This run uses the IHP SG13G2 PDK with a modified .lib file. The gates' delay, capacitance and power values were changed, so the results differ from those of the original IHP SG13G2. The other PDK files (.lef, .gds, wire RC) are unchanged.

`src/rtl/atm_ledger_arbiter.sv`:
```
// Round-robin arbiter sharing one account ledger among NUM_REQ ATM controllers.
// Optional feature: define ATM_DAILY_LIMIT_EN to enforce a per-day cumulative withdrawal cap.
module atm_ledger_arbiter #(
  parameter int NUM_REQ      = 4,
  parameter int AMT_W        = 16,
  parameter int INIT_BALANCE = 1000,
  parameter int DAILY_LIMIT  = 500
) (
  input  logic                         clk,
  input  logic                         reset_n,
  input  logic [NUM_REQ-1:0]           req_valid,
  output logic [NUM_REQ-1:0]           req_ready,
  input  logic [2*NUM_REQ-1:0]         req_op,
  input  logic [AMT_W*NUM_REQ-1:0]     req_amount,
  output logic [NUM_REQ-1:0]           rsp_valid,
  output logic [1:0]                   rsp_status,
  output logic [AMT_W-1:0]             rsp_balance,
  output logic [$clog2(NUM_REQ)-1:0]   grant_id,
  output logic                         busy,
  input  logic                         day_rollover
);

  localparam int IDW = $clog2(NUM_REQ);

  localparam logic [1:0] OP_INQUIRY  = 2'b01;
  localparam logic [1:0] OP_WITHDRAW = 2'b10;
  localparam logic [1:0] OP_DEPOSIT  = 2'b11;

  localparam logic [1:0] ST_OK       = 2'b00;
  localparam logic [1:0] ST_NOFUNDS  = 2'b01;
  localparam logic [1:0] ST_LIMIT    = 2'b10;
  localparam logic [1:0] ST_REJECT   = 2'b11;

  typedef enum logic [1:0] {IDLE, EXEC, RESP} state_t;

  state_t             state_q, state_d;
  logic [AMT_W-1:0]   balance_q, balance_d;
  logic [IDW-1:0]     rrPtr_q, rrPtr_d;
  logic [IDW-1:0]     id_q, id_d;
  logic [1:0]         op_q, op_d;
  logic [AMT_W-1:0]   amt_q, amt_d;
  logic [1:0]         status_q, status_d;
  logic [AMT_W-1:0]   rspBal_q, rspBal_d;

  logic               winFound;
  logic [IDW-1:0]     winIdx;
  logic [IDW:0]       cand;
  logic [IDW:0]       nextPtr;
  logic [AMT_W:0]     depositSum;

`ifdef ATM_DAILY_LIMIT_EN
  logic [AMT_W-1:0]   acc_q, acc_d;
  logic [AMT_W-1:0]   accEff;
  logic [AMT_W:0]     accSum;
`else
  logic               unusedDayRollover;
  assign unusedDayRollover = day_rollover;
`endif

  // Scan from the round-robin pointer upward, wrapping, for the first valid requester.
  always_comb begin
    winFound = 1'b0;
    winIdx   = '0;
    cand     = '0;
    for (int i = 0; i < NUM_REQ; i++) begin
      cand = {1'b0, rrPtr_q} + (IDW+1)'(i);
      if (cand >= (IDW+1)'(NUM_REQ)) cand = cand - (IDW+1)'(NUM_REQ);
      if (!winFound && req_valid[cand[IDW-1:0]]) begin
        winFound = 1'b1;
        winIdx   = cand[IDW-1:0];
      end
    end
  end

  always_comb begin
    nextPtr = {1'b0, id_q} + (IDW+1)'(1);
    if (nextPtr >= (IDW+1)'(NUM_REQ)) nextPtr = '0;
  end

  assign depositSum = {1'b0, balance_q} + {1'b0, amt_q};

`ifdef ATM_DAILY_LIMIT_EN
  // A rollover landing in EXEC counts as already applied to this withdrawal.
  assign accEff = day_rollover ? '0 : acc_q;
  assign accSum = {1'b0, accEff} + {1'b0, amt_q};
`endif

  always_comb begin
    state_d   = state_q;
    balance_d = balance_q;
    rrPtr_d   = rrPtr_q;
    id_d      = id_q;
    op_d      = op_q;
    amt_d     = amt_q;
    status_d  = status_q;
    rspBal_d  = rspBal_q;
    req_ready = '0;
    rsp_valid = '0;
`ifdef ATM_DAILY_LIMIT_EN
    acc_d     = day_rollover ? '0 : acc_q;
`endif
    case (state_q)
      IDLE: begin
        if (winFound) begin
          req_ready[winIdx] = 1'b1;
          id_d    = winIdx;
          op_d    = req_op[2*winIdx +: 2];
          amt_d   = req_amount[AMT_W*winIdx +: AMT_W];
          state_d = EXEC;
        end
      end
      EXEC: begin
        status_d = ST_REJECT;
        case (op_q)
          OP_INQUIRY: status_d = ST_OK;
          OP_WITHDRAW: begin
            if (amt_q > balance_q) begin
              status_d = ST_NOFUNDS;
`ifdef ATM_DAILY_LIMIT_EN
            end else if (accSum > (AMT_W+1)'(DAILY_LIMIT)) begin
              status_d = ST_LIMIT;
`endif
            end else begin
              status_d  = ST_OK;
              balance_d = balance_q - amt_q;
`ifdef ATM_DAILY_LIMIT_EN
              acc_d     = accSum[AMT_W-1:0];
`endif
            end
          end
          OP_DEPOSIT: begin
            if (!depositSum[AMT_W]) begin
              status_d  = ST_OK;
              balance_d = depositSum[AMT_W-1:0];
            end
          end
          default: status_d = ST_REJECT;
        endcase
        rspBal_d = balance_d;
        state_d  = RESP;
      end
      RESP: begin
        rsp_valid[id_q] = 1'b1;
        rrPtr_d         = nextPtr[IDW-1:0];
        state_d         = IDLE;
      end
      default: state_d = IDLE;
    endcase
  end

  always_ff @(posedge clk or negedge reset_n) begin
    if (!reset_n) begin
      state_q   <= IDLE;
      balance_q <= AMT_W'(INIT_BALANCE);
      rrPtr_q   <= '0;
      id_q      <= '0;
      op_q      <= '0;
      amt_q     <= '0;
      status_q  <= '0;
      rspBal_q  <= '0;
`ifdef ATM_DAILY_LIMIT_EN
      acc_q     <= '0;
`endif
    end else begin
      state_q   <= state_d;
      balance_q <= balance_d;
      rrPtr_q   <= rrPtr_d;
      id_q      <= id_d;
      op_q      <= op_d;
      amt_q     <= amt_d;
      status_q  <= status_d;
      rspBal_q  <= rspBal_d;
`ifdef ATM_DAILY_LIMIT_EN
      acc_q     <= acc_d;
`endif
    end
  end

  assign rsp_status  = status_q;
  assign rsp_balance = rspBal_q;
  assign grant_id    = id_q;
  assign busy        = (state_q != IDLE);

endmodule

```
`config.mk`:
```
export PLATFORM = ihp-sg13g2
export DESIGN_NAME = atm_ledger_arbiter
export DESIGN_NICKNAME = d
export VERILOG_FILES = /design/src/rtl/atm_ledger_arbiter.sv
export SDC_FILE = /design/constraint.sdc
export NUM_CORES = 1
export LEC_CHECK = 0
export BUFFER_PORTS_ARGS = -buffer_cell sg13g2_buf_1
export CAP_MARGIN = 10
export CORE_MARGIN = 22
export CORE_UTILIZATION = 57
export DETAILED_ROUTE_END_ITERATION = 6
export LIB_FILES = /design/modified/sg13g2_stdcell_typ_1p20V_25C.lib
export PLACE_DENSITY_LB_ADDON = 0.2
export SLEW_MARGIN = 30
export SYNTH_ARGS = -nofsm -noshare
export SYNTH_HDL_FRONTEND = slang
export SYNTH_SLANG_ARGS = --single-unit
```
`constraint.sdc`:
```
create_clock -name clk -period 6.6 [get_ports clk]
set_input_delay 0.33 -clock clk [delete_from_list [all_inputs] [get_ports clk]]
set_output_delay 0.33 -clock clk [all_outputs]
set_load 0.01 [all_outputs]
```
`ihp-sg13g2_excerpts/config.mk`:
```
# Some lines of ihp-sg13g2/config.mk
# The design's config.mk overrides what is set with ?=.
export DONT_USE_CELLS += \
sg13g2_lgcp_1 \
sg13g2_sighold \
sg13g2_slgcp_1 \
sg13g2_dfrbp_2
export MIN_ROUTING_LAYER    ?= Metal2
export MAX_ROUTING_LAYER    ?= Metal5
```
`ihp-sg13g2_excerpts/tech.lef`:
```
# Some lines of ihp-sg13g2/lef/sg13g2_tech.lef
LAYER Metal1
  TYPE ROUTING ;
  DIRECTION HORIZONTAL ;
  PITCH 0.42 ;
  WIDTH 0.16 ;
END Metal1
LAYER Metal2
  TYPE ROUTING ;
  DIRECTION VERTICAL ;
  PITCH 0.48 ;
  WIDTH 0.20 ;
END Metal2
LAYER Metal3
  TYPE ROUTING ;
  DIRECTION HORIZONTAL ;
  PITCH 0.42 ;
  WIDTH 0.20 ;
END Metal3
LAYER Metal4
  TYPE ROUTING ;
  DIRECTION VERTICAL ;
  PITCH 0.48 ;
  WIDTH 0.20 ;
END Metal4
LAYER Metal5
  TYPE ROUTING ;
  DIRECTION HORIZONTAL ;
  PITCH 0.42 ;
  WIDTH 0.20 ;
END Metal5
# Some lines of ihp-sg13g2/lef/sg13g2_stdcell.lef
SITE CoreSite
  CLASS CORE ;
  SIZE 0.48 BY 3.78 ;
END CoreSite
```
`ihp-sg13g2_excerpts/setRC.tcl`:
```
# Some lines of ihp-sg13g2/setRC.tcl
# Resistance in kohm and capacitance in pF, per um of wire. Final timing uses extracted values instead.
set_layer_rc -layer Metal2 -resistance 2.53519E-03 -capacitance 1.69121E-04
set_layer_rc -layer Metal3 -resistance 1.54329E-03 -capacitance 1.82832E-04
set_layer_rc -layer Metal4 -resistance 6.31424E-04 -capacitance 1.66454E-04
set_layer_rc -layer Metal5 -resistance 6.84051E-04 -capacitance 8.57431E-05
set_wire_rc -signal -resistance 2.07259E-03 -capacitance 1.73072E-04
set_wire_rc -clock -resistance 2.48603E-03 -capacitance 1.44812E-04
```
`ihp-sg13g2_excerpts/modified/cells.lib`:
```
/* Modified .lib (not the original IHP SG13G2 values) */
/* Excerpt of the modified library that the flow read. It holds, for a selection of cell families,
   the type with the most total area after synthesis (run 1). Some cells of the worst setup path
   after synthesis (run 1) are included. Delay tables are given for some arcs of that path, cut to
   the rows and columns near its slews and loads. Where several tables fit an arc's edges, the
   slowest sets its delay; tables that set no delay on this path are left out. Further tables are
   examples, with their first few index points only. Everything else is left out. */
/* /design/modified/sg13g2_stdcell_typ_1p20V_25C.lib (modified) */
library (sg13g2_stdcell_typ_1p20V_25C) {
  delay_model : table_lookup;
  capacitive_load_unit (1,pf);
  leakage_power_unit : "1pW";
  time_unit : "1ns";
  voltage_unit : "1V";
  nom_voltage : 1.2;
  power_lut_template (POWER_7x7ds1) {
    variable_1 : input_transition_time;
    variable_2 : total_output_net_capacitance;
  }
  lu_table_template (TIMING_DELAY_7x7ds1) {
    variable_1 : input_net_transition;
    variable_2 : total_output_net_capacitance;
  }
  power_lut_template (passive_POWER_7x1ds1) {
    variable_1 : input_transition_time;
  }
  cell (sg13g2_a21o_1) {
    area : 12.7008;
    pin (X) {
      direction : "output";
      function : "((A1*A2)+B1)";
      timing () {
        related_pin : "A2";
        timing_sense : positive_unate;
        timing_type : combinational;
        when : "!B1";
        cell_fall (TIMING_DELAY_7x7ds1) {
          index_1 ("0.0186, 0.0966, 0.174");
          index_2 ("0.001, 0.0234, 0.039");
          values ( \
            "0.115636, 0.189788, 0.231395", \
            "0.151575, 0.226483, 0.268019", \
            "0.176586, 0.253077, 0.294954" \
          );
        }
      }
    }
    pin (A1) {
      direction : "input";
      capacitance : 0.00296216;
    }
    pin (A2) {
      direction : "input";
      capacitance : 0.00306;
    }
    pin (B1) {
      direction : "input";
      capacitance : 0.00286848;
    }
  }
  cell (sg13g2_a21oi_1) {
    area : 9.072;
    cell_leakage_power : 121.346;
    pin (Y) {
      direction : "output";
      function : "!((A1*A2)+B1)";
    }
    pin (A1) {
      direction : "input";
      capacitance : 0.00328517;
    }
    pin (A2) {
      direction : "input";
      capacitance : 0.00332394;
    }
    pin (B1) {
      direction : "input";
      capacitance : 0.00313734;
    }
  }
  cell (sg13g2_and2_1) {
    area : 9.072;
    cell_leakage_power : 217.424;
    pin (X) {
      direction : "output";
      function : "(A*B)";
    }
    pin (A) {
      direction : "input";
      capacitance : 0.00183064;
    }
    pin (B) {
      direction : "input";
      capacitance : 0.00182601;
    }
  }
  cell (sg13g2_and4_2) {
    area : 16.3296;
    pin (X) {
      direction : "output";
      function : "(A*B*C*D)";
      timing () {
        related_pin : "D";
        timing_sense : positive_unate;
        timing_type : combinational;
        cell_fall (TIMING_DELAY_7x7ds1) {
          index_1 ("0.0186, 0.0966, 0.174");
          index_2 ("0.001, 0.0468");
          values ( \
            "0.134582, 0.239268", \
            "0.198897, 0.304277", \
            "0.247306, 0.355163" \
          );
        }
      }
    }
    pin (A) {
      direction : "input";
      capacitance : 0.00170904;
    }
    pin (B) {
      direction : "input";
      capacitance : 0.00179466;
    }
    pin (C) {
      direction : "input";
      capacitance : 0.00179308;
    }
    pin (D) {
      direction : "input";
      capacitance : 0.00179791;
    }
  }
  cell (sg13g2_buf_4) {
    area : 14.5152;
    pin (X) {
      direction : "output";
      function : "A";
      timing () {
        related_pin : "A";
        timing_sense : positive_unate;
        timing_type : combinational;
        cell_fall (TIMING_DELAY_7x7ds1) {
          index_1 ("0.0186, 0.0966");
          index_2 ("0.001, 0.0936");
          values ( \
            "0.0636935, 0.129179", \
            "0.101842, 0.168356" \
          );
        }
      }
    }
    pin (A) {
      direction : "input";
      capacitance : 0.00333193;
    }
  }
  cell (sg13g2_buf_8) {
    area : 23.5872;
    cell_leakage_power : 782.74;
    pin (X) {
      direction : "output";
      function : "A";
    }
    pin (A) {
      direction : "input";
      capacitance : 0.0077092;
    }
  }
  cell (sg13g2_dfrbpq_1) {
    area : 48.9888;
    cell_leakage_power : 745.353;
    pin (Q) {
      direction : "output";
      function : "IQ";
      timing () {
        related_pin : "CLK";
        timing_sense : non_unate;
        timing_type : rising_edge;
        cell_rise (TIMING_DELAY_7x7ds1) {
          index_1 ("0.0186, 0.0966");
          index_2 ("0.001, 0.0234");
          values ( \
            "0.214147, 0.303532", \
            "0.26562, 0.355792" \
          );
        }
      }
    }
    pin (CLK) {
      direction : "input";
      capacitance : 0.00235423;
      internal_power () {
        rise_power (passive_POWER_7x1ds1) {
          index_1 ("0.0186, 0.0966, 0.174");
          values ( \
            "0.00983165, 0.00948784, 0.00951134" \
          );
        }
      }
    }
    pin (D) {
      direction : "input";
      capacitance : 0.00120668;
    }
    pin (RESET_B) {
      direction : "input";
      capacitance : 0.00432366;
    }
    ff (IQ,IQN) {
      clear : "RESET_B'";
      clocked_on : "CLK";
      next_state : "D";
    }
  }
  cell (sg13g2_inv_1) {
    area : 5.4432;
    cell_leakage_power : 59.853;
    pin (Y) {
      direction : "output";
      function : "!(A)";
      timing () {
        related_pin : "A";
        timing_sense : negative_unate;
        timing_type : combinational;
        cell_rise (TIMING_DELAY_7x7ds1) {
          index_1 ("0.0186, 0.0966");
          index_2 ("0.001, 0.0234");
          values ( \
            "0.031464, 0.129892", \
            "0.0609451, 0.19489" \
          );
        }
      }
    }
    pin (A) {
      direction : "input";
      capacitance : 0.00309685;
    }
  }
  cell (sg13g2_mux4_1) {
    area : 38.1024;
    cell_leakage_power : 646.315;
    pin (X) {
      direction : "output";
      function : "(A0*(!S0*!S1))+(A1*(S0*!S1))+(A2*(!S0*S1))+(A3*(S0*S1))";
      timing () {
        related_pin : "A0";
        timing_sense : positive_unate;
        timing_type : combinational;
        cell_rise (TIMING_DELAY_7x7ds1) {
          index_1 ("0.0186, 0.0966, 0.174");
          index_2 ("0.001, 0.0234");
          values ( \
            "0.136118, 0.215003", \
            "0.168742, 0.24776", \
            "0.196023, 0.27598" \
          );
        }
      }
      internal_power () {
        related_pin : "S1";
        rise_power (POWER_7x7ds1) {
          index_1 ("0.0186, 0.0966, 0.174");
          index_2 ("0.001, 0.0234");
          values ( \
            "0.00721338, 0.0075036", \
            "0.00749797, 0.0078495", \
            "0.00776177, 0.00802764" \
          );
        }
      }
    }
    pin (A0) {
      direction : "input";
      capacitance : 0.00247634;
    }
    pin (A1) {
      direction : "input";
      capacitance : 0.00245617;
    }
    pin (A2) {
      direction : "input";
      capacitance : 0.00247513;
    }
    pin (A3) {
      direction : "input";
      capacitance : 0.0025301;
    }
    pin (S0) {
      direction : "input";
      capacitance : 0.00734141;
    }
    pin (S1) {
      direction : "input";
      capacitance : 0.00446606;
    }
  }
  cell (sg13g2_nand2_1) {
    area : 7.2576;
    cell_leakage_power : 139.742;
    pin (Y) {
      direction : "output";
      function : "!(A*B)";
      timing () {
        related_pin : "A";
        timing_sense : negative_unate;
        timing_type : combinational;
        cell_rise (TIMING_DELAY_7x7ds1) {
          index_1 ("0.0186, 0.0966");
          index_2 ("0.001, 0.0234");
          values ( \
            "0.0286247, 0.109444", \
            "0.0550691, 0.163186" \
          );
        }
      }
    }
    pin (A) {
      direction : "input";
      capacitance : 0.00265506;
    }
    pin (B) {
      direction : "input";
      capacitance : 0.00273987;
    }
  }
  cell (sg13g2_nor2_1) {
    area : 7.2576;
    cell_leakage_power : 139.311;
    pin (Y) {
      direction : "output";
      function : "!(A+B)";
    }
    pin (A) {
      direction : "input";
      capacitance : 0.00276702;
    }
    pin (B) {
      direction : "input";
      capacitance : 0.00265634;
    }
  }
  cell (sg13g2_nor3_2) {
    area : 16.3296;
    pin (Y) {
      direction : "output";
      function : "!(A+B+C)";
      timing () {
        related_pin : "C";
        timing_sense : negative_unate;
        timing_type : combinational;
        cell_fall (TIMING_DELAY_7x7ds1) {
          index_1 ("0.0966, 0.174, 0.3294");
          index_2 ("0.001, 0.0468");
          values ( \
            "0.0711604, 0.199196", \
            "0.0892006, 0.256163", \
            "0.111059, 0.341358" \
          );
        }
      }
    }
    pin (A) {
      direction : "input";
      capacitance : 0.00524132;
    }
    pin (B) {
      direction : "input";
      capacitance : 0.00523414;
    }
    pin (C) {
      direction : "input";
      capacitance : 0.00507038;
    }
  }
  cell (sg13g2_o21ai_1) {
    area : 9.072;
    cell_leakage_power : 159.566;
    pin (Y) {
      direction : "output";
      function : "!((A1+A2)*B1)";
      timing () {
        related_pin : "A1";
        timing_sense : negative_unate;
        timing_type : combinational;
        cell_rise (TIMING_DELAY_7x7ds1) {
          index_1 ("0.0186, 0.0966");
          index_2 ("0.001, 0.0234, 0.039");
          values ( \
            "0.101599, 0.339913, 0.503096", \
            "0.144929, 0.389169, 0.552781" \
          );
        }
      }
      internal_power () {
        related_pin : "B1";
        rise_power (POWER_7x7ds1) {
          index_1 ("0.0186, 0.0966");
          index_2 ("0.001, 0.0234");
          values ( \
            "0.00131187, 0.00170969", \
            "0.00119306, 0.00152686" \
          );
        }
      }
    }
    pin (A1) {
      direction : "input";
      capacitance : 0.00273096;
    }
    pin (A2) {
      direction : "input";
      capacitance : 0.00270589;
    }
    pin (B1) {
      direction : "input";
      capacitance : 0.0025998;
    }
  }
  cell (sg13g2_or2_1) {
    area : 9.072;
    cell_leakage_power : 106.852;
    pin (X) {
      direction : "output";
      function : "(A+B)";
    }
    pin (A) {
      direction : "input";
      capacitance : 0.00180219;
    }
    pin (B) {
      direction : "input";
      capacitance : 0.0016769;
    }
  }
  cell (sg13g2_or4_1) {
    area : 14.5152;
    pin (X) {
      direction : "output";
      function : "(A+B+C+D)";
      timing () {
        related_pin : "B";
        timing_sense : positive_unate;
        timing_type : combinational;
        cell_fall (TIMING_DELAY_7x7ds1) {
          index_1 ("0.0186, 0.0966, 0.174");
          index_2 ("0.001, 0.0234, 0.039");
          values ( \
            "0.297373, 0.439943, 0.507572", \
            "0.340876, 0.483703, 0.551629", \
            "0.373357, 0.517185, 0.585496" \
          );
        }
      }
    }
    pin (A) {
      direction : "input";
      capacitance : 0.00188913;
    }
    pin (B) {
      direction : "input";
      capacitance : 0.00182292;
    }
    pin (C) {
      direction : "input";
      capacitance : 0.001799;
    }
    pin (D) {
      direction : "input";
      capacitance : 0.00173907;
    }
  }
  cell (sg13g2_xnor2_1) {
    area : 14.5152;
    cell_leakage_power : 259.04;
    pin (Y) {
      direction : "output";
      function : "!(A^B)";
      timing () {
        related_pin : "A";
        timing_sense : non_unate;
        timing_type : combinational;
        cell_rise (TIMING_DELAY_7x7ds1) {
          index_1 ("0.0186, 0.0966");
          index_2 ("0.001, 0.0234, 0.039");
          values ( \
            "0.0658193, 0.225562, 0.33438", \
            "0.0991447, 0.264485, 0.373744" \
          );
        }
      }
    }
    pin (A) {
      direction : "input";
      capacitance : 0.00460987;
    }
    pin (B) {
      direction : "input";
      capacitance : 0.00417241;
    }
  }
}
```
The following results are with the modified .lib, not the original.
# After elaboration in Yosys (flattened, before gate mapping)
# Index checks and enable logic that the tools add are counted.
# Widths: inputs -> output; s select.
# op_classes
eq_ne	6
order_cmp	14
addsub	10
n_reduce_logical	11
n_mux	36
shift	2
# ops
cell	n
$shiftx 64x7->16	1
$mux 16	2
$pmux 16 s2	1
$mux 2	11
$lt 2x3->1 const B	6
$add 16x16->17	1
$gt 16x16->1	1
$sub 16x16->16	1
$ge 3x3->1 const B	4
$mux 4	3
$mux 1	11
$bmux 1 s2	4
$shiftx 8x4->2	1
$sub 2x1->2 const B	4
$add 2x1->3 const B	2
$add 2x2->3 const B	2
$eq 2x2->1 const B	3
$pmux 2 s3	1
$logic_and 1x1->1	5
$demux 1 s2	2
$eq 2x1->1 const B	2
$ge 2x1->1 const B	2
$pmux 2 s2	1
$ge 2x3->1 const B	1
5 further kinds	7
# word_totals
output_inout_bits	29
elab_cells	87
in_bits	79
regBits	58

# Depth between registers and ports, before layout
# Gate-level depths: netlist (run 1).
# depth
word_depth	20
depth_mapped	13
mapped_depth_nobuf	10

# Least setup slack after synthesis (run 1)
# OpenSTA, ideal clock, no wires.
# synth_timing
kind	reg-to-reg
startpoint	reg balance_q[6]
endpoint	reg balance_q[9]
setup_slack_ps	3987
period_less_slack_ps	2613
setup_ps	165
t_required_ps	6435
path_buffers	2
stages_incl_launch_ff	13
t_arrival_ps	2448
path_cell_list	dfrbpq_1 > buf_16 > nor2b_2 > nor4_2 > or4_1 > and4_2 > nor3_2 > a22oi_1 > buf_4 > or2_2 > nor4_1 > nor3_2 > a21o_1
# synth_via
elab_chain_cells	3
elab_cells_between_ends	6
cone_classes	add/sub (2); order compare (1); mux (3)
# synth_rtl
item	line	source
from (decl)	37	logic [AMT_W-1:0] balance_q, balance_d;
from (signal assigned)	154	balance_q <= AMT_W'(INIT_BALANCE);
from (signal assigned)	166	balance_q <= balance_d;
$add 16x16->17, or another cell as far along	80	assign depositSum = {1'b0, balance_q} + {1'b0, amt_q};
$mux 16, on equally long branches	132, 117	
$pmux 16 s2 (*)	114	case (op_q)
# Every way passes the cells marked *; elsewhere a longest branch is shown, timed or not.
# A chain may end at the register's enable or synchronous reset.

# Final worst setup path (run 1)
# layout_timing
startpoint	reg amt_q[6]
endpoint	reg balance_q[11]
# layout_via
elab_chain_cells	3
elab_cells_between_ends	6
cone_classes	add/sub (2); order compare (1); mux (3)
# layout_rtl
item	line	source
from (decl)	41	logic [AMT_W-1:0] amt_q, amt_d;
from (signal assigned)	170	amt_q <= amt_d;
$add 16x16->17, or another cell as far along	80	
$mux 16, on equally long branches	132, 117	
$pmux 16 s2 (*)	114	
# Marks and branches as above.

# Use of the excerpt's cells after synthesis (run 1)
# synth_cell_usage
cell_type	n	area_um2
dfrbpq_1	48	2351.5
mux4_1	18	685.8
o21ai_1	56	508.0
nand2_1	60	435.5
buf_8	15	353.8
xnor2_1	24	348.4
a21oi_1	31	281.2
nor2_1	37	268.5
a21o_1	18	228.6
inv_1	41	223.2
and2_1	12	108.9
buf_4	7	101.6
nor3_2	5	81.6
or2_1	8	72.6
or4_1	4	58.1
and4_2	1	16.3
other types (24)	202	2181.9
total	587	8305.5

# Cell delays on the worst setup path before layout (run 1)
# OpenSTA, ideal clock, no wires.
# synth_launch
kind	reg-to-reg
launch_clock_arrival_ns	0.0000
# synth_path_arcs
cell_type	pins	edge_in_out	in_slew_ns	fanout	output_load_pF	arc_delay_ns
dfrbpq_1	CLK to Q	rise to rise	0.0000	1	0.0156	0.2600
buf_16	A to X	rise to rise	0.1003	7	0.0206	0.1007
nor2b_2	B_N to Y	rise to rise	0.0235	3	0.0132	0.1917
nor4_2	D to Y	rise to fall	0.1190	3	0.0054	0.0964
or4_1	B to X	fall to fall	0.0634	2	0.0048	0.3463
and4_2	D to X	fall to fall	0.0783	2	0.0072	0.1980
nor3_2	A to Y	fall to rise	0.0472	4	0.0136	0.2226
a22oi_1	A2 to Y	rise to fall	0.2172	1	0.0032	0.1370
buf_4	A to X	fall to fall	0.0796	7	0.0208	0.1077
or2_2	A to X	fall to fall	0.0333	3	0.0072	0.2245
nor4_1	B to Y	fall to rise	0.0644	1	0.0052	0.2890
nor3_2	C to Y	rise to fall	0.2556	2	0.0062	0.1236
a21o_1	A2 to X	fall to fall	0.0935	1	0.0012	0.1509
# synth_capture
t_arrival_ns	2.4484
t_required_ns	6.4354
setup_slack_ns	3.9870

The following results are with the modified .lib, not the original.
==> out/metrics.cfg, run 1 <==
[run_status]
run_status = completed

[cells_and_area]
num-fill-cells = 773
layout-drive-gt1-share_pct = 4.73
fin_util_pct = 61.5
nets = 758
diodes = 0
flow.area_growth_from_synthesis_pct = 4.50
final_area_sq_mm = 0.00868

[power]
power_mw = 1.91
leakagePower_nw = 409
ir_drop_mv = 3.70
power_density_mw_per_mm2 = 220

[floorplanning]
tapCellCount = 0
std_cell_rows = 31
initial_core_util_pct = 58.8
core_area_sq_mm = 0.0141
die_h_um = 165
die_area_sq_mm = 0.0271
pin_count = 108
die_w_um = 165

[yosys]
synthesis.nets = 666
yosys-top-cells-count = nand2_1 (60), o21ai_1 (56), dfrbpq_1 (48)
synth_warnings = 1
yosysTopAreaCell = dfrbpq_1
synthTopCellsByArea = dfrbpq_1 (28%), mux4_1 (8.3%), o21ai_1 (6.1%), nand2_1 (5.2%), buf_8 (4.3%)
yosysTopAreaCellShare_pct = 28.3
avgSynthCellArea_sq_um = 14.2
synth_seq_cells = 48
netlist_instances = 587
synth-main-ff-cell = dfrbpq_1
yosysUniqueCellTypes = 40
yosysSeqAreaShare_pct = 28.3
synth_most_common_cell = nand2_1
syn-cell-area_sq_mm = 0.00831

[sta]
rsz0062_at_grt = false
finalMaxSlewViolations = 0
period_needed_ps = 3890
finalSetupViolCount = 0
finalSetupTns_ps = 0
clock-skew-final_ps = 6.68
worstMarginPinSlew_ps = 903
slew_headroom_pct = 64.0
drv_fanout = 0
fin_crit_sh_pct = 59.0
hold_viol_final = 0
max_freq_mhz = 257

[worst_setup_path]
path_common_cell = a221oi_1
start_kind = register
r2r_setup_slack_ps = 2710
cp_max_fo = 8
end_kind = register
cp_top_family = simple AND/OR/NAND/NOR gates
crit_chain = inv_1 -> a221oi_1 -> or3_1 -> nor4_1 -> a221oi_1 -> nand2b_1 -> nor2_1 -> buf_1 -> a221oi_1 -> o21ai_1
critical_path_arrival_ps = 3930
crit_type = register to register
required_ps = 6640
path_buf_inv = 2
cpPeakStageDelay_ps = 800
slowest_stage = nor4_1

[clock_tree]
postCtsSetupRepairBufs = 0
cts_buffers = 9
htree_levels = 3
cts_num_sinks = 48
cts_hold_buf = 0
cts_tree = done
cts_root_buffer = buf_4
cts_max_path_buffers = 2
clk_pin_slew_ps = 50
clock_latency_ps = 240
post_cts_resized = 0

[detailed_routing]
wl_per_cell_um = 26.3
first_iter_violations = 305
antenna_left = 0
wirelength_um = 17800
drc = 0
drt_first_pass_iters = 4
viasPerCell = 6.59
vias = 4460

[global_routing]
globalRouteTotalUtil_pct = 9.22
grt_pass1_wl_um = 28400
grt_pass1_vias = 4568
antenna_found_initial = 0
grt-ovfl-total = 0
grt_max_degree = 9

[min_path]
hp-class = register to register

[place]
io_buffers = 106
place_congestion = 0.620
dp_hpwl_um = 14800
placed_area_sq_mm = 0.00855

[run]
maxCapViolCount = 0

flip-flops by register name, summed over array words and instances, names as in the netlist:
signal,cells
rsp_balance,6
amt_q,16
op_q,2
grant_id,2
state_q,2
rrPtr_q,2
balance_q,16
rsp_status,2
layout by cell type (no fill, tap or decap), types with 5 or more instances in the layout:
cell type  instances
buf_1            141
xor2_1             6
nor2_1            37
mux2_1             9
nand2_1           60
nor2b_1           14
o21ai_1           56
nand3_1           15
nand4_1            5
xnor2_1           24
or2_1              8
a21o_1            18
dfrbpq_1          48
mux4_1            18
buf_4              9
and2_1            12
inv_1             41
a21oi_1           31
a22oi_1           21
nor4_1             9
nand2b_1          20
or2_2              5
a221oi_1          18
nor3_2             5
nor3_1            21
cells by family after synthesis:
kind of cell	Yosys count	share of synthesized area [%]
and+or+nand+nor	231	25.2
AOI/OAI and AO/OA	144	18.1
buffers and inverters	105	12.4
DFF	48	28.3
xor gates and xnor gates	30	5.24
muxes	29	10.7
final cells by class:
| type | instances | area, sq um | area share [%] |
|---|---|---|---|
| repair buffers | 141 | 1020 | 11.8 |
| flip-flops and latches | 48 | 2350 | 27.1 |
| clock buffers | 9 | 131 | 1.51 |
| inverters | 45 | 252 | 2.91 |
| multi-input cells | 434 | 4920 | 56.7 |
final timing paths:
| check | startpoint | to | cells past startpoint |
|---|---|---|---|
| worst min register to register | amt_q[1]$_DFFE_PN0P_ | amt_q[1]$_DFFE_PN0P_ | 1 |
| worst max-delay path | amt_q[6]$_DFFE_PN0P_ | balance_q[11]$_DFFE_PN0P_ | 10 |
| max in group asynchronous | reset_n | rsp_balance[7]$_DFFE_PN0P_ | 4 |
| worst min-delay path | amt_q[1]$_DFFE_PN0P_ | amt_q[1]$_DFFE_PN0P_ | 1 |
| min in group asynchronous | reset_n | amt_q[0]$_DFFE_PN0P_ | 1 |
| worst max register to register | amt_q[6]$_DFFE_PN0P_ | balance_q[11]$_DFFE_PN0P_ | 10 |
power by group:
group / internal [mW] / switching [mW] / total, mW
sequential: 0.527 / 0.101 / 0.628
combinational: 0.526 / 0.656 / 1.18
clock: 0.0435 / 0.0582 / 0.102
per-layer routing:
metal   global-route usage, %  wire length (um)
Metal4                      0               680
Metal5                 0.0929                47
Metal2                   21.5              8220
Metal3                   15.9              8880
through the flow:
stage               hold slack, ps  instances  setup slack [ps]
finish                         402        677              2710
global route                   428        677              2470
CTS                            409        677              2800
detailed placement             393        668              2850
global placement               390        668              2880
floorplan                      372        587              3990
(Power assumes the default switching activity.)
==> inputs of run 2 (changes only) <==
--- a/config.mk
+++ b/config.mk
@@ -8,7 +8,7 @@
 export BUFFER_PORTS_ARGS = -buffer_cell sg13g2_buf_1
 export CAP_MARGIN = 10
 export CORE_MARGIN = 22
-export CORE_UTILIZATION = 57
+export CORE_UTILIZATION = 52
 export DETAILED_ROUTE_END_ITERATION = 6
 export LIB_FILES = /design/modified/sg13g2_stdcell_typ_1p20V_25C.lib
 export PLACE_DENSITY_LB_ADDON = 0.2
==> constraint.sdc (replaced) <==
create_clock -name clk -period 3.1 [get_ports clk]
set_input_delay 0.155 -clock clk [delete_from_list [all_inputs] [get_ports clk]]
set_output_delay 0.155 -clock clk [all_outputs]
set_load 0.01 [all_outputs]
The following results are with the modified .lib, not the original.
==> run 2 against run 1 <==
Core utilization shrank 5.2 points; sequential power increased by 110%; clock power up 120%; hold slack worse by 190 ps; largest power group unchanged; maximum frequency up 36%; first-iteration DRC count decreased by 5.9%; sequential share of layout area is 0.51 points lower; count of clock-buffer cells in the layout is the same; largest cell class unchanged; final cell count grew 2.8%; clock skew grew 4.3 ps; design area is 2.1% higher.
==> out/metrics.cfg, run 2 (synthesis gave the netlist of run 1 again) <==
[floorplanning]
die_h_um = 170  ; +3.4%
tapCellCount = 0  ; unchanged
die_w_um = 170  ; +3.4%
die_area_sq_mm = 0.0290  ; +7.0%
core_area_sq_mm = 0.0157  ; +12%
initial_core_util_pct = 52.7  ; -6.1 points
std_cell_rows = 33  ; +6.5%
pin_count = 108  ; unchanged

[sta]
finalSetupTns_ps = 0  ; unchanged
clock-skew-final_ps = 11.0  ; +4.32 ps
slew_headroom_pct = 70.1  ; +6.1 points
hold_viol_final = 0  ; unchanged
fin_crit_sh_pct = 92.4  ; +33 points
worstMarginPinSlew_ps = 750  ; -154 ps
max_freq_mhz = 349  ; +36%
finalSetupViolCount = 0  ; unchanged
period_needed_ps = 2860  ; -1030 ps
drv_fanout = 0  ; unchanged
finalMaxSlewViolations = 0  ; unchanged

[cells_and_area]
layout_common_cells = buf_1 (158), nand2_1 (60), o21ai_1 (56)
num-fill-cells = 925  ; +20%
mostFrequentLayoutCell = buf_1
fin_util_pct = 56.3  ; -5.2 points
layout-drive-gt1-share_pct = 5.75  ; +1.0 points
flow.area_growth_from_synthesis_pct = 6.68
diodes = 0  ; unchanged
nets = 777  ; +2.5%

[worst_setup_path]
cpPeakStageDelay_ps = 330  ; -470 ps
crit_type = register to register
slowest_stage = dfrbpq_2
cp_top_family = simple AND/OR/NAND/NOR gates
path_buf_inv = 2  ; unchanged
regToRegEndpoint = balance_q[15]$_DFFE_PN0P_
critical_path_arrival_ps = 2930  ; -1000 ps
required_ps = 3170  ; -3470 ps
reg2reg_depth = 12  ; +2
crit_chain = or2_2 -> and4_1 -> or3_1 -> nor4_1 -> buf_1 -> buf_1 -> a221oi_1 -> nor3_1 -> a21oi_1 -> xnor2_1 -> o21ai_1 -> a21oi_1
worst_r2r_startpoint = amt_q[6]$_DFFE_PN0P_
r2r_setup_slack_ps = 240  ; -2470 ps
cp_max_fo = 8  ; unchanged
end_kind = register
start_kind = register

[run_status]
run_status = completed

[detailed_routing]
antenna_left = 0  ; unchanged
viasPerCell = 6.57  ; -0.27%
vias = 4573  ; +2.5%
first_iter_violations = 287  ; -5.9%
drc = 0  ; unchanged
wirelength_um = 18600  ; +4.3%
drt_first_pass_iters = 4  ; unchanged
wl_per_cell_um = 26.7  ; +1.5%

[power]
ir_drop_mv = 7.15  ; +93%
leakagePower_nw = 491  ; +20%
power_density_mw_per_mm2 = 469  ; +110%
power_mw = 4.16  ; +120%

[clock_tree]
cts_buffers = 9  ; unchanged
cts_hold_buf = 0  ; unchanged
clock_latency_ps = 240  ; about the same
cts_num_sinks = 48  ; unchanged
clk_pin_slew_ps = 50  ; about the same
htree_levels = 3  ; unchanged
cts_root_buffer = buf_4
cts_max_path_buffers = 2  ; unchanged
cts_tree = done

[global_routing]
globalRouteTotalUtil_pct = 8.75  ; -0.46 points
grt-ovfl-total = 0  ; unchanged
grt_pass1_vias = 4602  ; +0.74%
grt_max_degree = 9  ; unchanged
grt_pass1_wl_um = 29500  ; +3.8%
antenna_found_initial = 0  ; unchanged

[place]
io_buffers = 106  ; unchanged
dp_hpwl_um = 15600  ; +5.3%
place_congestion = 0.616  ; -0.68%

[run]
maxCapViolCount = 0  ; unchanged

[min_path]
hp-class = input port to async pin

-- run 2: report_power, final --
part           switching (mW)  total (mW)  internal (mW)
sequential              0.219        1.34           1.12
combinational            1.43        2.59           1.16
clock                   0.130       0.223         0.0928
-- run 2: timing repair --
action	4_1_cts	5_1_grt
setup endpoints to repair	0	14
resized for setup	0	6
setup buffers	0	1
-- run 2: layout make-up --
class / count / area, sq um / share of cell area, %
Clock buffer: 9 / 131 / 1.47
Sequential cell: 48 / 2360 / 26.6
Multi-Input combinational cell: 434 / 4950 / 55.9
Timing Repair Buffer: 160 / 1170 / 13.2
Inverter: 45 / 254 / 2.87
-- run 2: metrics by stage --
step	hold WS (ps)	std cells	area (sq um)	setup WS, ps
detailed placement	399	686	8690	215
global route	202	696	8860	-18.7
finish	208	696	8860	235
floorplan	288	587	8310	487
global placement	392	686	8690	279
CTS	207	695	8820	207
-- run 2: worst max path at each step --
| stage | depth (start not counted) | start | endpoint | slack, ps |
|---|---|---|---|---|
| after floorplan | 12 | balance_q[6]$_DFFE_PN1P_ | balance_q[9]$_DFFE_PN1P_ | 490 |
| after global placement | 12 | amt_q[6]$_DFFE_PN0P_ | balance_q[15]$_DFFE_PN0P_ | 280 |
| after detailed placement | 12 | amt_q[6]$_DFFE_PN0P_ | balance_q[15]$_DFFE_PN0P_ | 220 |
| after CTS | 12 | amt_q[6]$_DFFE_PN0P_ | balance_q[15]$_DFFE_PN0P_ | 210 |
| after global routing | 12 | amt_q[0]$_DFFE_PN0P_ | balance_q[9]$_DFFE_PN1P_ | -20 |
| final | 12 | amt_q[6]$_DFFE_PN0P_ | balance_q[15]$_DFFE_PN0P_ | 240 |
-- run 2: per-layer routing --
metal	track usage (%)	part of all wire, %	wire, um
Metal2	20.2	47	8660
Metal4	0.110	4.3	808
Metal3	15.2	49	9110
Metal5	0	0.065	12
==> inputs of run 3 (changes only) <==
--- a/config.mk
+++ b/config.mk
@@ -11,7 +11,8 @@
 export CORE_UTILIZATION = 52
 export DETAILED_ROUTE_END_ITERATION = 6
 export LIB_FILES = /design/modified/sg13g2_stdcell_typ_1p20V_25C.lib
-export PLACE_DENSITY_LB_ADDON = 0.2
+export PLACE_DENSITY = 0.78
+export REMOVE_ABC_BUFFERS = 1
 export SLEW_MARGIN = 30
 export SYNTH_ARGS = -nofsm -noshare
 export SYNTH_HDL_FRONTEND = slang
The following results are with the modified .lib, not the original.
==> run 3 against run 2 <==
Maximum frequency is 1.2% lower; combinational power up 2%; count of clock-buffer cells in the layout unchanged; first-iteration DRC count grew 37%; worst setup slack worse by 34 ps; critical endpoint is now balance_q[6]$_DFFE_PN1P_.
==> out/metrics.cfg, run 3 (synthesis gave the netlist of run 1 again) <==
[run_status]
run_status = completed

[floorplanning]
std_cell_rows = 33  ; unchanged
initial_core_util_pct = 52.7  ; unchanged
tapCellCount = 0  ; unchanged
pin_count = 108  ; unchanged
die_w_um = 170  ; unchanged
die_area_sq_mm = 0.0290  ; unchanged
die_h_um = 170  ; unchanged
core_area_sq_mm = 0.0157  ; unchanged

[clock_tree]
cts_num_sinks = 48  ; unchanged
cts_max_path_buffers = 2  ; unchanged
cts_buffers = 9  ; unchanged
clock_latency_ps = 240  ; about the same
cts_tree = done
clk_pin_slew_ps = 50  ; about the same
cts_root_buffer = buf_4
htree_levels = 3  ; unchanged

[cells_and_area]
num-fill-cells = 894  ; -3.4%
flow.area_growth_from_synthesis_pct = 7.58
nets = 785  ; +1.0%
diodes = 0  ; unchanged
mostFrequentLayoutCell = buf_1
final-instance-count-excl-fill = 704  ; +1.1%
layout-drive-gt1-share_pct = 6.25  ; +0.50 points
layout_common_cells = buf_1 (163), nand2_1 (60), o21ai_1 (56)
fin_util_pct = 56.7  ; +0.47 points

[detailed_routing]
metal2_length_um = 9320  ; +7.7%
first_iter_violations = 394  ; +37%
drt_first_pass_iters = 5  ; +1
metal4WireLength_um = 870  ; +7.7%
wirelength_um = 18200  ; -1.9%
wl_per_cell_um = 25.9  ; -3.0%
wl_metal3_um = 8030  ; -12%
top_layer_used = Metal5
viasPerCell = 6.46  ; -1.7%
vias = 4546  ; -0.59%
drc = 0  ; unchanged
antenna_left = 0  ; unchanged

[worst_setup_path]
critical_path_arrival_ps = 2900  ; -30 ps
end_kind = register
path_buf_inv = 2  ; unchanged
start_kind = register
worst_r2r_startpoint = amt_q[6]$_DFFE_PN0P_
crit_type = register to register
cp-startpoint = amt_q[6]$_DFFE_PN0P_
crit_chain = buf_1 -> nor2b_2 -> nand2b_1 -> or4_1 -> and4_2 -> nor3_2 -> a22oi_1 -> o21ai_1 -> buf_1 -> and2_2 -> nand4_1 -> a221oi_1
cpPeakStageDelay_ps = 360  ; +30 ps
r2r_setup_slack_ps = 200  ; -30 ps
slowest_stage = or4_1
required_ps = 3100  ; -70 ps
regToRegEndpoint = balance_q[6]$_DFFE_PN1P_
path_common_cell = buf_1
cp_top_family = simple AND/OR/NAND/NOR gates
cp_max_fo = 6  ; -2
reg2reg_depth = 12  ; unchanged

[sta]
max_freq_mhz = 345  ; -1.2%
finalSetupTns_ps = 0  ; unchanged
finalSetupViolCount = 0  ; unchanged
finalMaxSlewViolations = 0  ; unchanged
clock-skew-final_ps = 10.6  ; -0.425 ps
fin_crit_sh_pct = 93.5  ; +1.1 points
drv_fanout = 0  ; unchanged
slew_headroom_pct = 70.6  ; +0.55 points
hold_viol_final = 0  ; unchanged
setup_ws_ps = 201  ; -33.5 ps
period_needed_ps = 2900  ; +33.5 ps
worstMarginPinSlew_ps = 736  ; -13.8 ps

[global_routing]
grt_pass1_vias = 4495  ; -2.3%
grt-ovfl-total = 0  ; unchanged
globalRouteTotalUtil_pct = 8.54  ; -0.21 points
grt_pass1_wl_um = 28800  ; -2.3%
grt_max_degree = 9  ; unchanged
antenna_found_initial = 0  ; unchanged

[run]
maxCapViolCount = 0  ; unchanged

[min_path]
worstHoldPathCells = 3
holdPathEnd = amt_q[15]$_DFFE_PN0P_
hold_start = req_amount[31]
hp-class = input port to register

[place]
place_inst = 692  ; +0.87%
post-place-ws_ps = 201  ; -13.7 ps
place_congestion = 0.576  ; -6.4%
io_buffers = 106  ; unchanged
dp_hpwl_um = 15200  ; -2.1%

[power]
leakagePower_nw = 492  ; +0.25%
power_density_mw_per_mm2 = 467  ; -0.49%
ir_drop_mv = 5.52  ; -23%

run 3: cell count changes in the layout (fill, tap and decap cells not counted), sizes merged:
cell	delta
buf	+8
run 3: report_power, final:
part | total (mW) | switching [mW] | internal, mW
combinational | 2.63 | 1.44 | 1.19
clock | 0.220 | 0.127 | 0.0928
sequential | 1.32 | 0.198 | 1.12
total | 4.17 | 1.76 | 2.41
run 3: timing repair:
item | 4_1_cts | 5_1_grt
setup buffers | 0 | 3
setup endpoints to repair | 0 | 19
gates resized for setup | 0 | 8
hold buffers | 0 | 0
run 3: layout make-up:
type | instances | area (sq um) | area share [%]
clock buffers | 9 | 131 | 1.46
inverters | 45 | 252 | 2.82
flip-flops and latches | 48 | 2350 | 26.3
multi-input cells | 434 | 4960 | 55.5
repair buffers | 168 | 1240 | 13.9
run 3: metrics by stage:
stage / power (mW) / instance area [sq um] / hold slack [ps]
3_5_place_dp: 3.88 / 8730 / 396
5_1_grt: 4.52 / 8940 / 248
3_3_place_gp: 3.79 / 8730 / 399
2_1_floorplan: 3.23 / 7530 / 288
6_report: 4.17 / 8940 / 280
4_1_cts: 4.12 / 8860 / 263
run 3: worst max-delay path by stage:
stage	cells past startpoint	to
2_1_floorplan	10	balance_q[11]$_DFFE_PN0P_
3_3_place_gp	13	balance_q[9]$_DFFE_PN1P_
3_5_place_dp	11	balance_q[6]$_DFFE_PN1P_
4_1_cts	11	balance_q[6]$_DFFE_PN1P_
5_1_grt	13	balance_q[7]$_DFFE_PN1P_
6_report	12	balance_q[6]$_DFFE_PN1P_
run 3: per-layer routing:
| metal | global-route usage [%] | vias up |
|---|---|---|
| Metal2 | 21.7 | 2049 |
| Metal4 | 0 | 2 |
| Metal5 | 0 | - |
| Metal1 | - | 2327 |
| Metal3 | 13.4 | 168 |
run 3: worst register-to-register path: stages, from the launching register on:
cell and delay, ps:
dfrbpq_1 270, buf_1 130, nor2b_2 190, nand2b_1 120, or4_1 360, and4_2 220, nor3_2 200, a22oi_1 210
o21ai_1 190, buf_1 150, and2_2 210, nand4_1 170, a221oi_1 240
